File: config.mk
export PLATFORM = ihp-sg13g2
export DESIGN_NAME = toggle_edge_sampler_flat
export DESIGN_NICKNAME = d
export VERILOG_FILES = /design/src/rtl/toggle_edge_sampler_if.sv /design/src/rtl/toggle_edge_sampler.sv /design/src/flat_wrapper.sv
export SDC_FILE = /design/constraint.sdc
export NUM_CORES = 1
export LEC_CHECK = 0
export BUFFER_PORTS_ARGS = -buffer_cell sg13g2_buf_1
export CORE_ASPECT_RATIO = 0.75
export CORE_MARGIN = 25
export CORE_UTILIZATION = 60
export DETAILED_ROUTE_END_ITERATION = 10
export PLACE_DENSITY = 0.82
export SKIP_CTS_REPAIR_TIMING = 1
export SLEW_MARGIN = 20
export SYNTH_ARGS = -nofsm -noshare
export SYNTH_HDL_FRONTEND = slang
export SYNTH_SLANG_ARGS = --single-unit
export TNS_END_PERCENT = 5
File: constraint.sdc
create_clock -name clock -period 6 [get_ports clock]
set_input_delay 1.8 -clock clock [delete_from_list [all_inputs] [get_ports clock]]
set_output_delay 1.8 -clock clock [all_outputs]
set_load 0.05 [all_outputs]
File: src/rtl/toggle_edge_sampler_if.sv
// Bus bundle between the toggle edge sampler and its environment.
// The harness uses the master modport, and the sampler uses the slave modport.
interface toggle_edge_sampler_if #(
    parameter int WIDTH = 22
);
    localparam int CW = $clog2(2*WIDTH+1);

    logic [WIDTH-1:0]   sig;
    logic               en;
    logic               clear;
    logic [2*WIDTH-1:0] valid;
    logic [CW-1:0]      covered_count;
    logic               all_covered;

    modport master (
        output sig, en, clear,
        input  valid, covered_count, all_covered
    );

    modport slave (
        input  sig, en, clear,
        output valid, covered_count, all_covered
    );
endinterface

File: src/rtl/toggle_edge_sampler.sv
// Per-bit toggle detector feeding a toggle-coverage reporter, with sticky mask and point counter.
// Define TOGGLE_COVER_ONCE_EN to make each point pulse at most once until clear/reset.
module toggle_edge_lane (
    input  logic       clock,
    input  logic       reset,
    input  logic       sig,
    input  logic       qual,
    input  logic       clear,
    output logic [1:0] new_hit,
    output logic [1:0] pulse
);
    logic       prev_q;
    logic [1:0] mask_q;
    logic [1:0] hit;
    logic [1:0] base;

    // Bit 0 holds the rise and bit 1 holds the fall, which matches the reporter's interleave.
    always_comb begin
        hit     = {~sig & prev_q, sig & ~prev_q} & {2{qual}};
        base    = clear ? 2'b00 : mask_q;
        new_hit = hit & ~base;
    end

    // The sample register keeps tracking through reset, so the first cycle after release sees no edge.
    always_ff @(posedge clock) begin
        prev_q <= sig;
        if (reset) begin
            mask_q <= 2'b00;
            pulse  <= 2'b00;
        end else begin
            mask_q <= base | hit;
`ifdef TOGGLE_COVER_ONCE_EN
            pulse  <= new_hit;
`else
            pulse  <= hit;
`endif
        end
    end
endmodule

module toggle_edge_sampler #(
    parameter int WIDTH         = 22,
    parameter int SETTLE_CYCLES = 2
) (
    input logic                   clock,
    input logic                   reset,
    toggle_edge_sampler_if.slave  bus
);
    localparam int CW = $clog2(2*WIDTH+1);

    logic [7:0]              arm_cnt;
    logic                    armed;
    logic                    qual;
    logic [WIDTH-1:0][1:0]   new_hits;
    logic [WIDTH-1:0][1:0]   pulse;
    logic [2*WIDTH-1:0]      new_flat;
    logic [CW-1:0]           pop;
    logic [CW-1:0]           count_q;
    logic [CW-1:0]           count_next;
    logic                    all_q;

    assign armed    = (arm_cnt == 8'(SETTLE_CYCLES));
    assign qual     = armed & bus.en;
    assign new_flat = new_hits;

    genvar g;
    generate
        for (g = 0; g < WIDTH; g++) begin : g_lane
            toggle_edge_lane u_lane (
                .clock   (clock),
                .reset   (reset),
                .sig     (bus.sig[g]),
                .qual    (qual),
                .clear   (bus.clear),
                .new_hit (new_hits[g]),
                .pulse   (pulse[g])
            );
        end
    endgenerate

    // New points are disjoint from the mask, so the sum can never exceed 2*WIDTH.
    always_comb begin
        pop = '0;
        for (int i = 0; i < 2*WIDTH; i++) pop = pop + CW'(new_flat[i]);
        count_next = (bus.clear ? '0 : count_q) + pop;
    end

    always_ff @(posedge clock) begin
        if (reset) begin
            arm_cnt <= 8'd0;
            count_q <= '0;
            all_q   <= 1'b0;
        end else begin
            if (!armed) arm_cnt <= arm_cnt + 8'd1;
            count_q <= count_next;
            all_q   <= (count_next == CW'(2*WIDTH));
        end
    end

    assign bus.valid         = pulse;
    assign bus.covered_count = count_q;
    assign bus.all_covered   = all_q;
endmodule

File: src/flat_wrapper.sv
// flat-port wrapper written by rule: the top's interface ports become plain ports
module toggle_edge_sampler_flat 
#(
    parameter int WIDTH         = 22,
    parameter int SETTLE_CYCLES = 2
)
  (clock, reset, bus_sig, bus_en, bus_clear, bus_valid, bus_covered_count, bus_all_covered);
  toggle_edge_sampler_if #(.WIDTH(WIDTH)) bus_i ();
  input logic clock;
  input logic reset;
  input wire logic [$bits(bus_i.sig)-1:0] bus_sig;
  input wire logic [$bits(bus_i.en)-1:0] bus_en;
  input wire logic [$bits(bus_i.clear)-1:0] bus_clear;
  output wire logic [$bits(bus_i.valid)-1:0] bus_valid;
  output wire logic [$bits(bus_i.covered_count)-1:0] bus_covered_count;
  output wire logic [$bits(bus_i.all_covered)-1:0] bus_all_covered;
  assign bus_i.sig = bus_sig;
  assign bus_i.en = bus_en;
  assign bus_i.clear = bus_clear;
  assign bus_valid = bus_i.valid;
  assign bus_covered_count = bus_i.covered_count;
  assign bus_all_covered = bus_i.all_covered;
  toggle_edge_sampler #(.WIDTH(WIDTH), .SETTLE_CYCLES(SETTLE_CYCLES)) u_core (.clock(clock), .reset(reset), .bus(bus_i));
endmodule
Yosys cells after proc, flatten, opt, wreduce, memory -nomap -nowiden:

Index checks and enable logic that the tools add are counted.

* bits of input ports: 26
* bits in registers: 125

* multiplexer cells: 23
* bitwise operators: 177
* equality and inequality tests: 2
* add/sub/neg operators: 45

Operator list (count)
* $add 6x1->6: 42
* $and 2x2->2: 44
* $and 1x1->1: 45
* $mux 2: 22
* $not 1->1: 44
* $not 2->2: 22
* $or 2x2->2: 22
* $add 8x1->8 const B: 1
* $eq 8x2->1 const B: 1
* $add 6x6->6: 1
* $eq 6x6->1 const B: 1
* $mux 6: 1
* $add 1x1->2: 1

Depth between registers and ports, before layout:

Gate-level depths: netlist of the first run.

* depth after elaboration: 49
* mapped depth: 26
* mapped depth without buffers: 18

Hierarchy:

Synthesis of the first run repeated with hierarchy kept, for this count alone.

* cell total of the unflattened synthesis: 910
* area total of the unflattened synthesis: 13817.9 µm²

Modules (own cells, without submodules)
* toggle_edge_lane: area each 346.6 µm², instances 22, seq. area each 244.9 µm², cells an instance 16
* toggle_edge_sampler: area each 6193.8 µm², instances 1, seq. area each 734.8 µm², cells an instance 558

Worst setup path before layout of the first run:

Ideal clock, no wire load.

* kind: input -> register
* start point: input port bus_clear
* end point: register u_core.all_q, in the netlist u_core.bus.all_covered
* cell stages on the path: 22
* buffers on the path: 4
* data arrival time: 4.568 ns
* setup slack: 1.293 ns
* path through: buf_16 > buf_16 > buf_2 > nand2b_1 > a22oi_1 > o21ai_1 > buf_1 > xor2_1 > mux2_1 > xnor2_1 > xnor2_1 > o21ai_1 > xor2_1 > mux2_2 > nand2_2 > xor2_1 > xor2_1 > a21oi_2 > or2_1 > a221oi_1 > xnor2_1 > nor4_1

* cells in the longest elaborated chain, start to end: 48

RTL lines
* start, declared: RTL line flat_wrapper.sv:13 `input wire logic [$bits(bus_i.clear)-1:0] bus_clear;`
* $mux 2: RTL line toggle_edge_sampler.sv:20 `base = clear ? 2'b00 : mask_q;`
* $not 2->2: RTL line toggle_edge_sampler.sv:21 `new_hit = hit & ~base;`
* $and 2x2->2: RTL line toggle_edge_sampler.sv:21
* $add 1x1->2: RTL line toggle_edge_sampler.sv:84 `for (int i = 0; i < 2*WIDTH; i++) pop = pop + CW'(new_flat[i]);`
* $add 6x1->6 (42 in series): RTL line toggle_edge_sampler.sv:84
* $add 6x6->6 *: RTL line toggle_edge_sampler.sv:85 `count_next = (bus.clear ? '0 : count_q) + pop;`
* $eq 6x6->1 *: RTL line toggle_edge_sampler.sv:96 `all_q <= (count_next == CW'(2*WIDTH));`
* end signal, assigned: RTL line toggle_edge_sampler.sv:96
* end, declared: RTL line toggle_edge_sampler.sv:60 `logic all_q;`

Mark *: on every way between the ends. The rest lies on a longest branch, timed or not.
A chain may end at the register's enable or synchronous reset.

Worst setup path after layout of the first run:

Same ends and word-level chain as after synthesis.

==> results of run 1 <==
-- flip-flops by register name, summed over array words and instances (netlist names) --
signal                       count
u_core.g_lane.u_lane.prev_q     22
u_core.arm_cnt                   8
u_core.bus.all_covered           1
u_core.bus.covered_count         6
u_core.g_lane.u_lane.mask_q     44
u_core.g_lane.u_lane.pulse      44
-- cell families (layout without fill, tap and decap cells) --
family | Yosys count | in the layout | synth area share, %
AO/OA/AOI/OAI | 150 | 150 | 11.6
XOR/XNOR | 76 | 76 | 7.92
buffers and inverters | 65 | 184 | 4.24
flip-flops | 125 | 125 | 43.9
multiplexers | 13 | 13 | 1.71
other | 1 | 125 | 0.0521
AND/OR/NAND/NOR | 482 | 482 | 30.5
-- worst register-to-register path, stage delays in order (launching register included) --
cell and delay [ps]:
dfrbpq_1 210, nor4_2 210, nand3_1 250, nor4_1 290
a21o_1 160, buf_1 200, mux2_1 210, nor4_2 180
xnor2_1 200, xor2_1 150, o21ai_1 160, nand2_1 220
xor2_1 200, xor2_1 310, a21oi_2 120, or2_1 140
a221oi_1 160, xnor2_1 110, nor4_1 130
-- power by group --
group / switching [mW] / internal, mW / total (mW)
registers: 0.0110 / 1.15 / 1.17
clock network: 0.325 / 0.790 / 1.12
logic: 0.159 / 0.0922 / 0.251
total: 0.495 / 2.04 / 2.53
-- layer usage --
layer   GRT usage [%]  vias to the layer above  wire length (um)
Metal5              0                        -                36
Metal4         0.0743                        6              1100
Metal3           15.4                      230             12900
Metal2           22.5                     2990             14000
Metal1              -                     3545                 -
-- worst min-delay path by stage --
stage,to,slack (ps),depth (start not counted),start
finish,u_core.g_lane[4].u_lane.pulse[1],310,2,u_core.g_lane[4].u_lane.prev_q
global route,u_core.g_lane[0].u_lane.mask_q[0],320,1,u_core.g_lane[0].u_lane.mask_q[0]
CTS,u_core.g_lane[4].u_lane.pulse[1],300,2,u_core.g_lane[4].u_lane.prev_q
detailed placement,u_core.g_lane[4].u_lane.pulse[1],300,2,u_core.g_lane[4].u_lane.prev_q
global placement,u_core.g_lane[4].u_lane.pulse[1],290,2,u_core.g_lane[4].u_lane.prev_q
floorplan,u_core.g_lane[4].u_lane.pulse[1],270,2,u_core.g_lane[4].u_lane.prev_q
-- cell usage after synthesis --
cell type  number
nand2b_1       56
or2_1          54
nand3b_1        3
mux2_1         12
a21oi_2         2
and4_1          5
and3_1         11
nand4_1        12
nand3_1        26
nand2_2         1
nand2_1        71
or3_1           9
buf_1          27
inv_4           1
nor2_1        113
nor2b_1        43
o21ai_1        49
nor2_2          1
or4_1           2
inv_1          20
mux2_2          1
xor2_1         23
buf_4           1
tiehi           1
or3_2           1
and2_1         43
a21o_1         23
nor4_2          2
buf_2          11
a21oi_1        38
a221oi_1       26
nand2b_2        2
buf_8           3
buf_16          2
and3_2          1
nor3_1         13
dfrbpq_1      125
nor4_1         13
xnor2_1        53
a22oi_1        12
-- per-stage QoR --
stage	hold WS (ps)	utilization, %	power (mW)	cell area (um2)
after CTS	303	74.1	2.53	16700
after global placement	290	67.4	1.41	15200
after floorplan	275	-	1.37	14800
after global routing	320	74.1	2.61	16700
after detailed placement	298	67.4	1.42	15200
final	306	74.1	2.53	16700
-- area by class of cell --
type,count,area (um2)
multi-input cells,721,7210
flip-flops and latches,125,6120
fillers,1012,5820
clock buffers,49,1500
tie cells,125,907
repair buffers,111,811
inverters,21,120
clock inverters,3,16.3
==> results.py, run 1 <==
metrics = {
    "yosys": {
        "syn_inst": 912,
        "synth.distinct_cells": 40,
        "yosysTopAreaCell": "dfrbpq_1",
        "syn-mean-instance-area_um2": 15.3,
        "syn_area_um2": 13900,
        "ys_seq_area_share_pct": 43.9,
        "synth.top_cell.area_share_pct": 43.9,
        "ys_warn_count": 1,
        "synth_area_leaders": "dfrbpq_1 44%, nor2_1 5.9%, xnor2_1 5.5%, nand2_1 3.7%, nand2b_1 3.6%",
        "ys_ff_latch": 125,
    },
    "clocking": {
        "cts.sinks": 125,
        "cts_made_buffers": 49,
        "clk_latency_ps": 370,
        "cts_tree": "done",
        "cts_root_buffer": "buf_8",
        "clk_path_buf_depth": 3,
        "clkTransAtPathRegs_ps": 30,
        "cts.htree.levels": 5,
    },
    "timing": {
        "max_freq_mhz": 192,
        "rsz0062_at_grt": "no",
        "skew_ps": 12.6,
        "finalCriticalPeriod_ps": 5200,
        "drv_fanout": 1,
        "worst_slack_ps": 799,
        "fin_crit_sh_pct": 86.7,
        "finalSetupViolations": 0,
        "worst_pin_slew_ps": 615,
        "relSlewSlack_pct": 75.5,
        "setup_tns_ps": 0,
        "hold_viol": 0,
        "maxSlewViolCount": 0,
    },
    "die": {
        "die_w_um": 226,
        "die_h_um": 182,
        "start_util_pct": 61.9,
        "n_tap_cell": 0,
        "dieArea_um2": 41100,
        "rows": 34,
        "io_pins": 77,
        "core-area_um2": 22500,
    },
    "placed_design": {
        "pre_cts_ws_ps": 539,
        "portBuffers": 76,
        "gp_congestion": 0.487,
        "dpl.cell_count": 1103,
        "place_hpwl_mm": 21.9,
    },
    "routing": {
        "drtIter0Drc": 417,
        "avgRoutedWirePerCell_um": 24.3,
        "totalWireLength_mm": 28.1,
        "drc": 0,
        "via_per_inst": 5.86,
        "drtPass1Iterations": 5,
        "ant_nets": 0,
        "num_vias": 6771,
    },
    "critical_path": {
        "crit_required_ps": 6220,
        "crit_path_end": "u_core.bus.all_covered",
        "critPathLaunch": "bus_clear",
        "worstRegToRegCells": 18,
        "max_stage_delay_ps": 330,
        "critPathBufInv": 3,
        "crit_chain": "buf_1 -> buf_2 -> buf_2 -> nand2b_1 -> nand2_1 -> xnor2_1 -> xnor2_1 -> o21ai_1 -> and2_1 -> xnor2_1 -> o21ai_1 -> xor2_1 -> mux2_2 -> nand2_2 -> xor2_1 -> xor2_1 -> a21oi_2 -> or2_1 -> a221oi_1 -> xnor2_1 -> nor4_1",
        "cp_top_family": "XOR/XNOR gates",
        "crit_slowest_cell": "o21ai_1",
        "crit_cells": 21,
        "timing.reg2reg.setup_slack_ps": 2240,
        "worstPathMaxFanout": 8,
        "timing.rr.start": "u_core.arm_cnt[4]",
        "r2r-end": "u_core.bus.all_covered",
        "crit_path_start_kind": "input port",
        "path_class": "input port to register",
        "cpMostUsedCell": "xnor2_1",
        "crit_arrival_ps": 5420,
        "crit_path_end_kind": "register",
    },
    "power": {
        "leakagePower_nw": 467,
        "pwr_density_cell_nw_per_um2": 152,
        "irDropWorstVdd_uv": 3090,
    },
    "cells_and_area": {
        "drive_gt1_share_pct": 5.54,
        "fin_cells": 1155,
        "layout_common_cells": "125 x dfrbpq_1, 125 x tiehi, 113 x nor2_1",
        "antennaDiodeCount": 0,
        "nets": 1180,
        "area_growth_pct": 19.8,
    },
    "global_route": {
        "grt_usage_pct": 9.32,
        "antenna_found_initial": 0,
        "grt_overflow_total": 0,
        "grt_pass1_wl_mm": 45.5,
        "grt_pass1_vias": 6973,
        "grt_max_degree": 17,
    },
    "outcome": {
        "status": "complete, but fails checks",
        "violations": "max-fanout violations",
    },
    "hold_path": {
        "hold_path_class": "register to register",
    },
    "flow_run": {
        "drv_cap": 0,
    },
}
No activity file was read; power rests on OpenSTA's default activity.
==> run 2, diff against run 1 <==
--- a/config.mk
+++ b/config.mk
@@ -8,3 +8,2 @@
 export BUFFER_PORTS_ARGS = -buffer_cell sg13g2_buf_1
-export CORE_ASPECT_RATIO = 0.75
 export CORE_MARGIN = 25
==> constraint.sdc (replaced) <==
create_clock -name clock -period 6 [get_ports clock]
set_input_delay 1.2 -clock clock [delete_from_list [all_inputs] [get_ports clock]]
set_output_delay 1.2 -clock clock [all_outputs]
set_load 0.05 [all_outputs]
==> results.py, run 2 (same netlist as run 1, synthesis figures left out) <==
metrics = {
    "die": {
        "n_tap_cell": 0,
        "core-area_um2": 22400,
        "dieArea_um2": 41000,
        "io_pins": 77,
        "die_h_um": 202,
        "die_w_um": 202,
        "start_util_pct": 62.3,
        "rows": 39,
    },
    "cells_and_area": {
        "drive_gt1_share_pct": 5.39,
        "layout_common_cells": "125 x dfrbpq_1, 125 x tiehi, 113 x nor2_1",
        "multi_input_area_um2": 7210,
        "top_regs": "u_core.g_lane.u_lane.mask_q x44, u_core.g_lane.u_lane.pulse x44, u_core.g_lane.u_lane.prev_q x22",
        "nets": 1176,
        "fin_cells": 1151,
        "utilization_pct": 74.5,
        "area_growth_pct": 19.6,
        "regArea_um2": 6120,
        "antennaDiodeCount": 0,
        "fillCellCount": 1010,
    },
    "clocking": {
        "cts_root_buffer": "buf_8",
        "cts.htree.levels": 5,
        "cts_made_buffers": 49,
        "clk_path_buf_depth": 3,
        "cts_tree": "done",
        "clkTransAtPathRegs_ps": 20,
        "clk_latency_ps": 380,
        "cts.sinks": 125,
    },
    "timing": {
        "worst_pin_slew_ps": 458,
        "fin_crit_sh_pct": 79.4,
        "finalSetupViolations": 0,
        "max_freq_mhz": 210,
        "maxSlewViolCount": 0,
        "relSlewSlack_pct": 81.7,
        "skew_ps": 16.6,
        "hold_viol": 0,
        "rsz0062_at_grt": "no",
        "finalCriticalPeriod_ps": 4770,
        "drv_fanout": 1,
        "setup_tns_ps": 0,
    },
    "placed_design": {
        "gp_congestion": 0.502,
        "place_hpwl_mm": 20.7,
        "dpl.cell_count": 1099,
        "portBuffers": 76,
    },
    "routing": {
        "drtIter0Drc": 402,
        "totalWireLength_mm": 26.1,
        "num_vias": 6611,
        "ant_nets": 0,
        "avgRoutedWirePerCell_um": 22.7,
        "drc": 0,
        "drtPass1Iterations": 5,
        "via_per_inst": 5.74,
    },
    "global_route": {
        "use_metal4_pct": 0.0950,
        "grt_usage_pct": 8.53,
        "top_usage_layer": "Metal2",
        "grt_pass1_vias": 6537,
        "grt_pass1_wl_mm": 41.2,
        "use_metal3_pct": 13.2,
        "grt_overflow_total": 0,
        "antenna_found_initial": 0,
        "grt_max_degree": 17,
        "use_metal2_pct": 21.7,
    },
    "critical_path": {
        "crit_path_start_kind": "input port",
        "worstPathMaxFanout": 8,
        "crit_arrival_ps": 4990,
        "crit_path_end_kind": "register",
        "crit_required_ps": 6230,
        "path_class": "input port to register",
    },
    "outcome": {
        "status": "complete, but fails checks",
        "violations": "max-fanout violations",
    },
    "flow_run": {
        "drv_cap": 0,
    },
    "power": {
        "irDropWorstVdd_uv": 6100,
        "p_sw_uw": 471,
        "combPwrFrac_pct": 9.7,
        "leakagePower_nw": 457,
        "p_clk_share_pct": 43.8,
        "netSwitchingFraction_pct": 18.8,
        "power.share.sequential_pct": 46.5,
        "pwr_density_cell_nw_per_um2": 151,
        "intPower_mw": 2.04,
        "p_total_mw": 2.51,
    },
    "hold_path": {
        "hold_path_class": "register to register",
    },
}
run 2: per-stage QoR:
stage / area [um2] / hold WS, ps / setup slack (ps)
floorplan: 14800 / 275 / 1890
global route: 16700 / 327 / 904
global placement: 15100 / 299 / 1080
finish: 16700 / 319 / 1230
detailed placement: 15100 / 302 / 887
CTS: 16700 / 318 / 1290
run 2: layer usage:
layer	wire length, um	vias up
Metal1	-	3528
Metal2	14100	2889
Metal3	11000	190
Metal4	1040	4
Metal5	25	-
run 2: cell type report:
cell class,count,share of cell area (%)
multi-input cells,721,43.3
flip-flops and latches,125,36.7
clock buffers,49,9.03
tie cells,125,5.44
repair buffers,107,4.67
inverters,21,0.719
clock inverters,3,0.0980
run 2: final timing paths:
check	start	to	slack [ps]	cells past startpoint
worst min-delay path	u_core.g_lane[0].u_lane.mask_q[0]	u_core.g_lane[0].u_lane.mask_q[0]	320	1
worst max-delay path	bus_clear	u_core.bus.all_covered	1230	22
worst max register to register	u_core.arm_cnt[4]	u_core.bus.all_covered	2090	21
worst min register to register	u_core.g_lane[0].u_lane.mask_q[0]	u_core.g_lane[0].u_lane.mask_q[0]	320	1
run 2: critical path, stage by stage:
cell and delay [ps]:
buf_1 150, buf_2 170, buf_1 170, buf_1 200, nand2b_1 150, a221oi_1 110
o21ai_1 290, a21oi_1 130, o21ai_1 260, and2_1 170, xnor2_1 110, o21ai_1 190
xor2_1 260, mux2_2 260, nand2_2 50, xor2_1 170, xor2_1 300, a21oi_2 110
or2_1 140, a221oi_1 180, xnor2_1 110, nor4_1 140
run 2: power groups by stage:
stage	Sequential, mW	Combinational [mW]	Clock [mW]
final	1.17	0.244	1.10
after global routing	1.17	0.269	1.15
after CTS	1.17	0.241	1.11
after detailed placement	1.17	0.239	0
after global placement	1.17	0.234	0
after floorplan	1.18	0.184	0
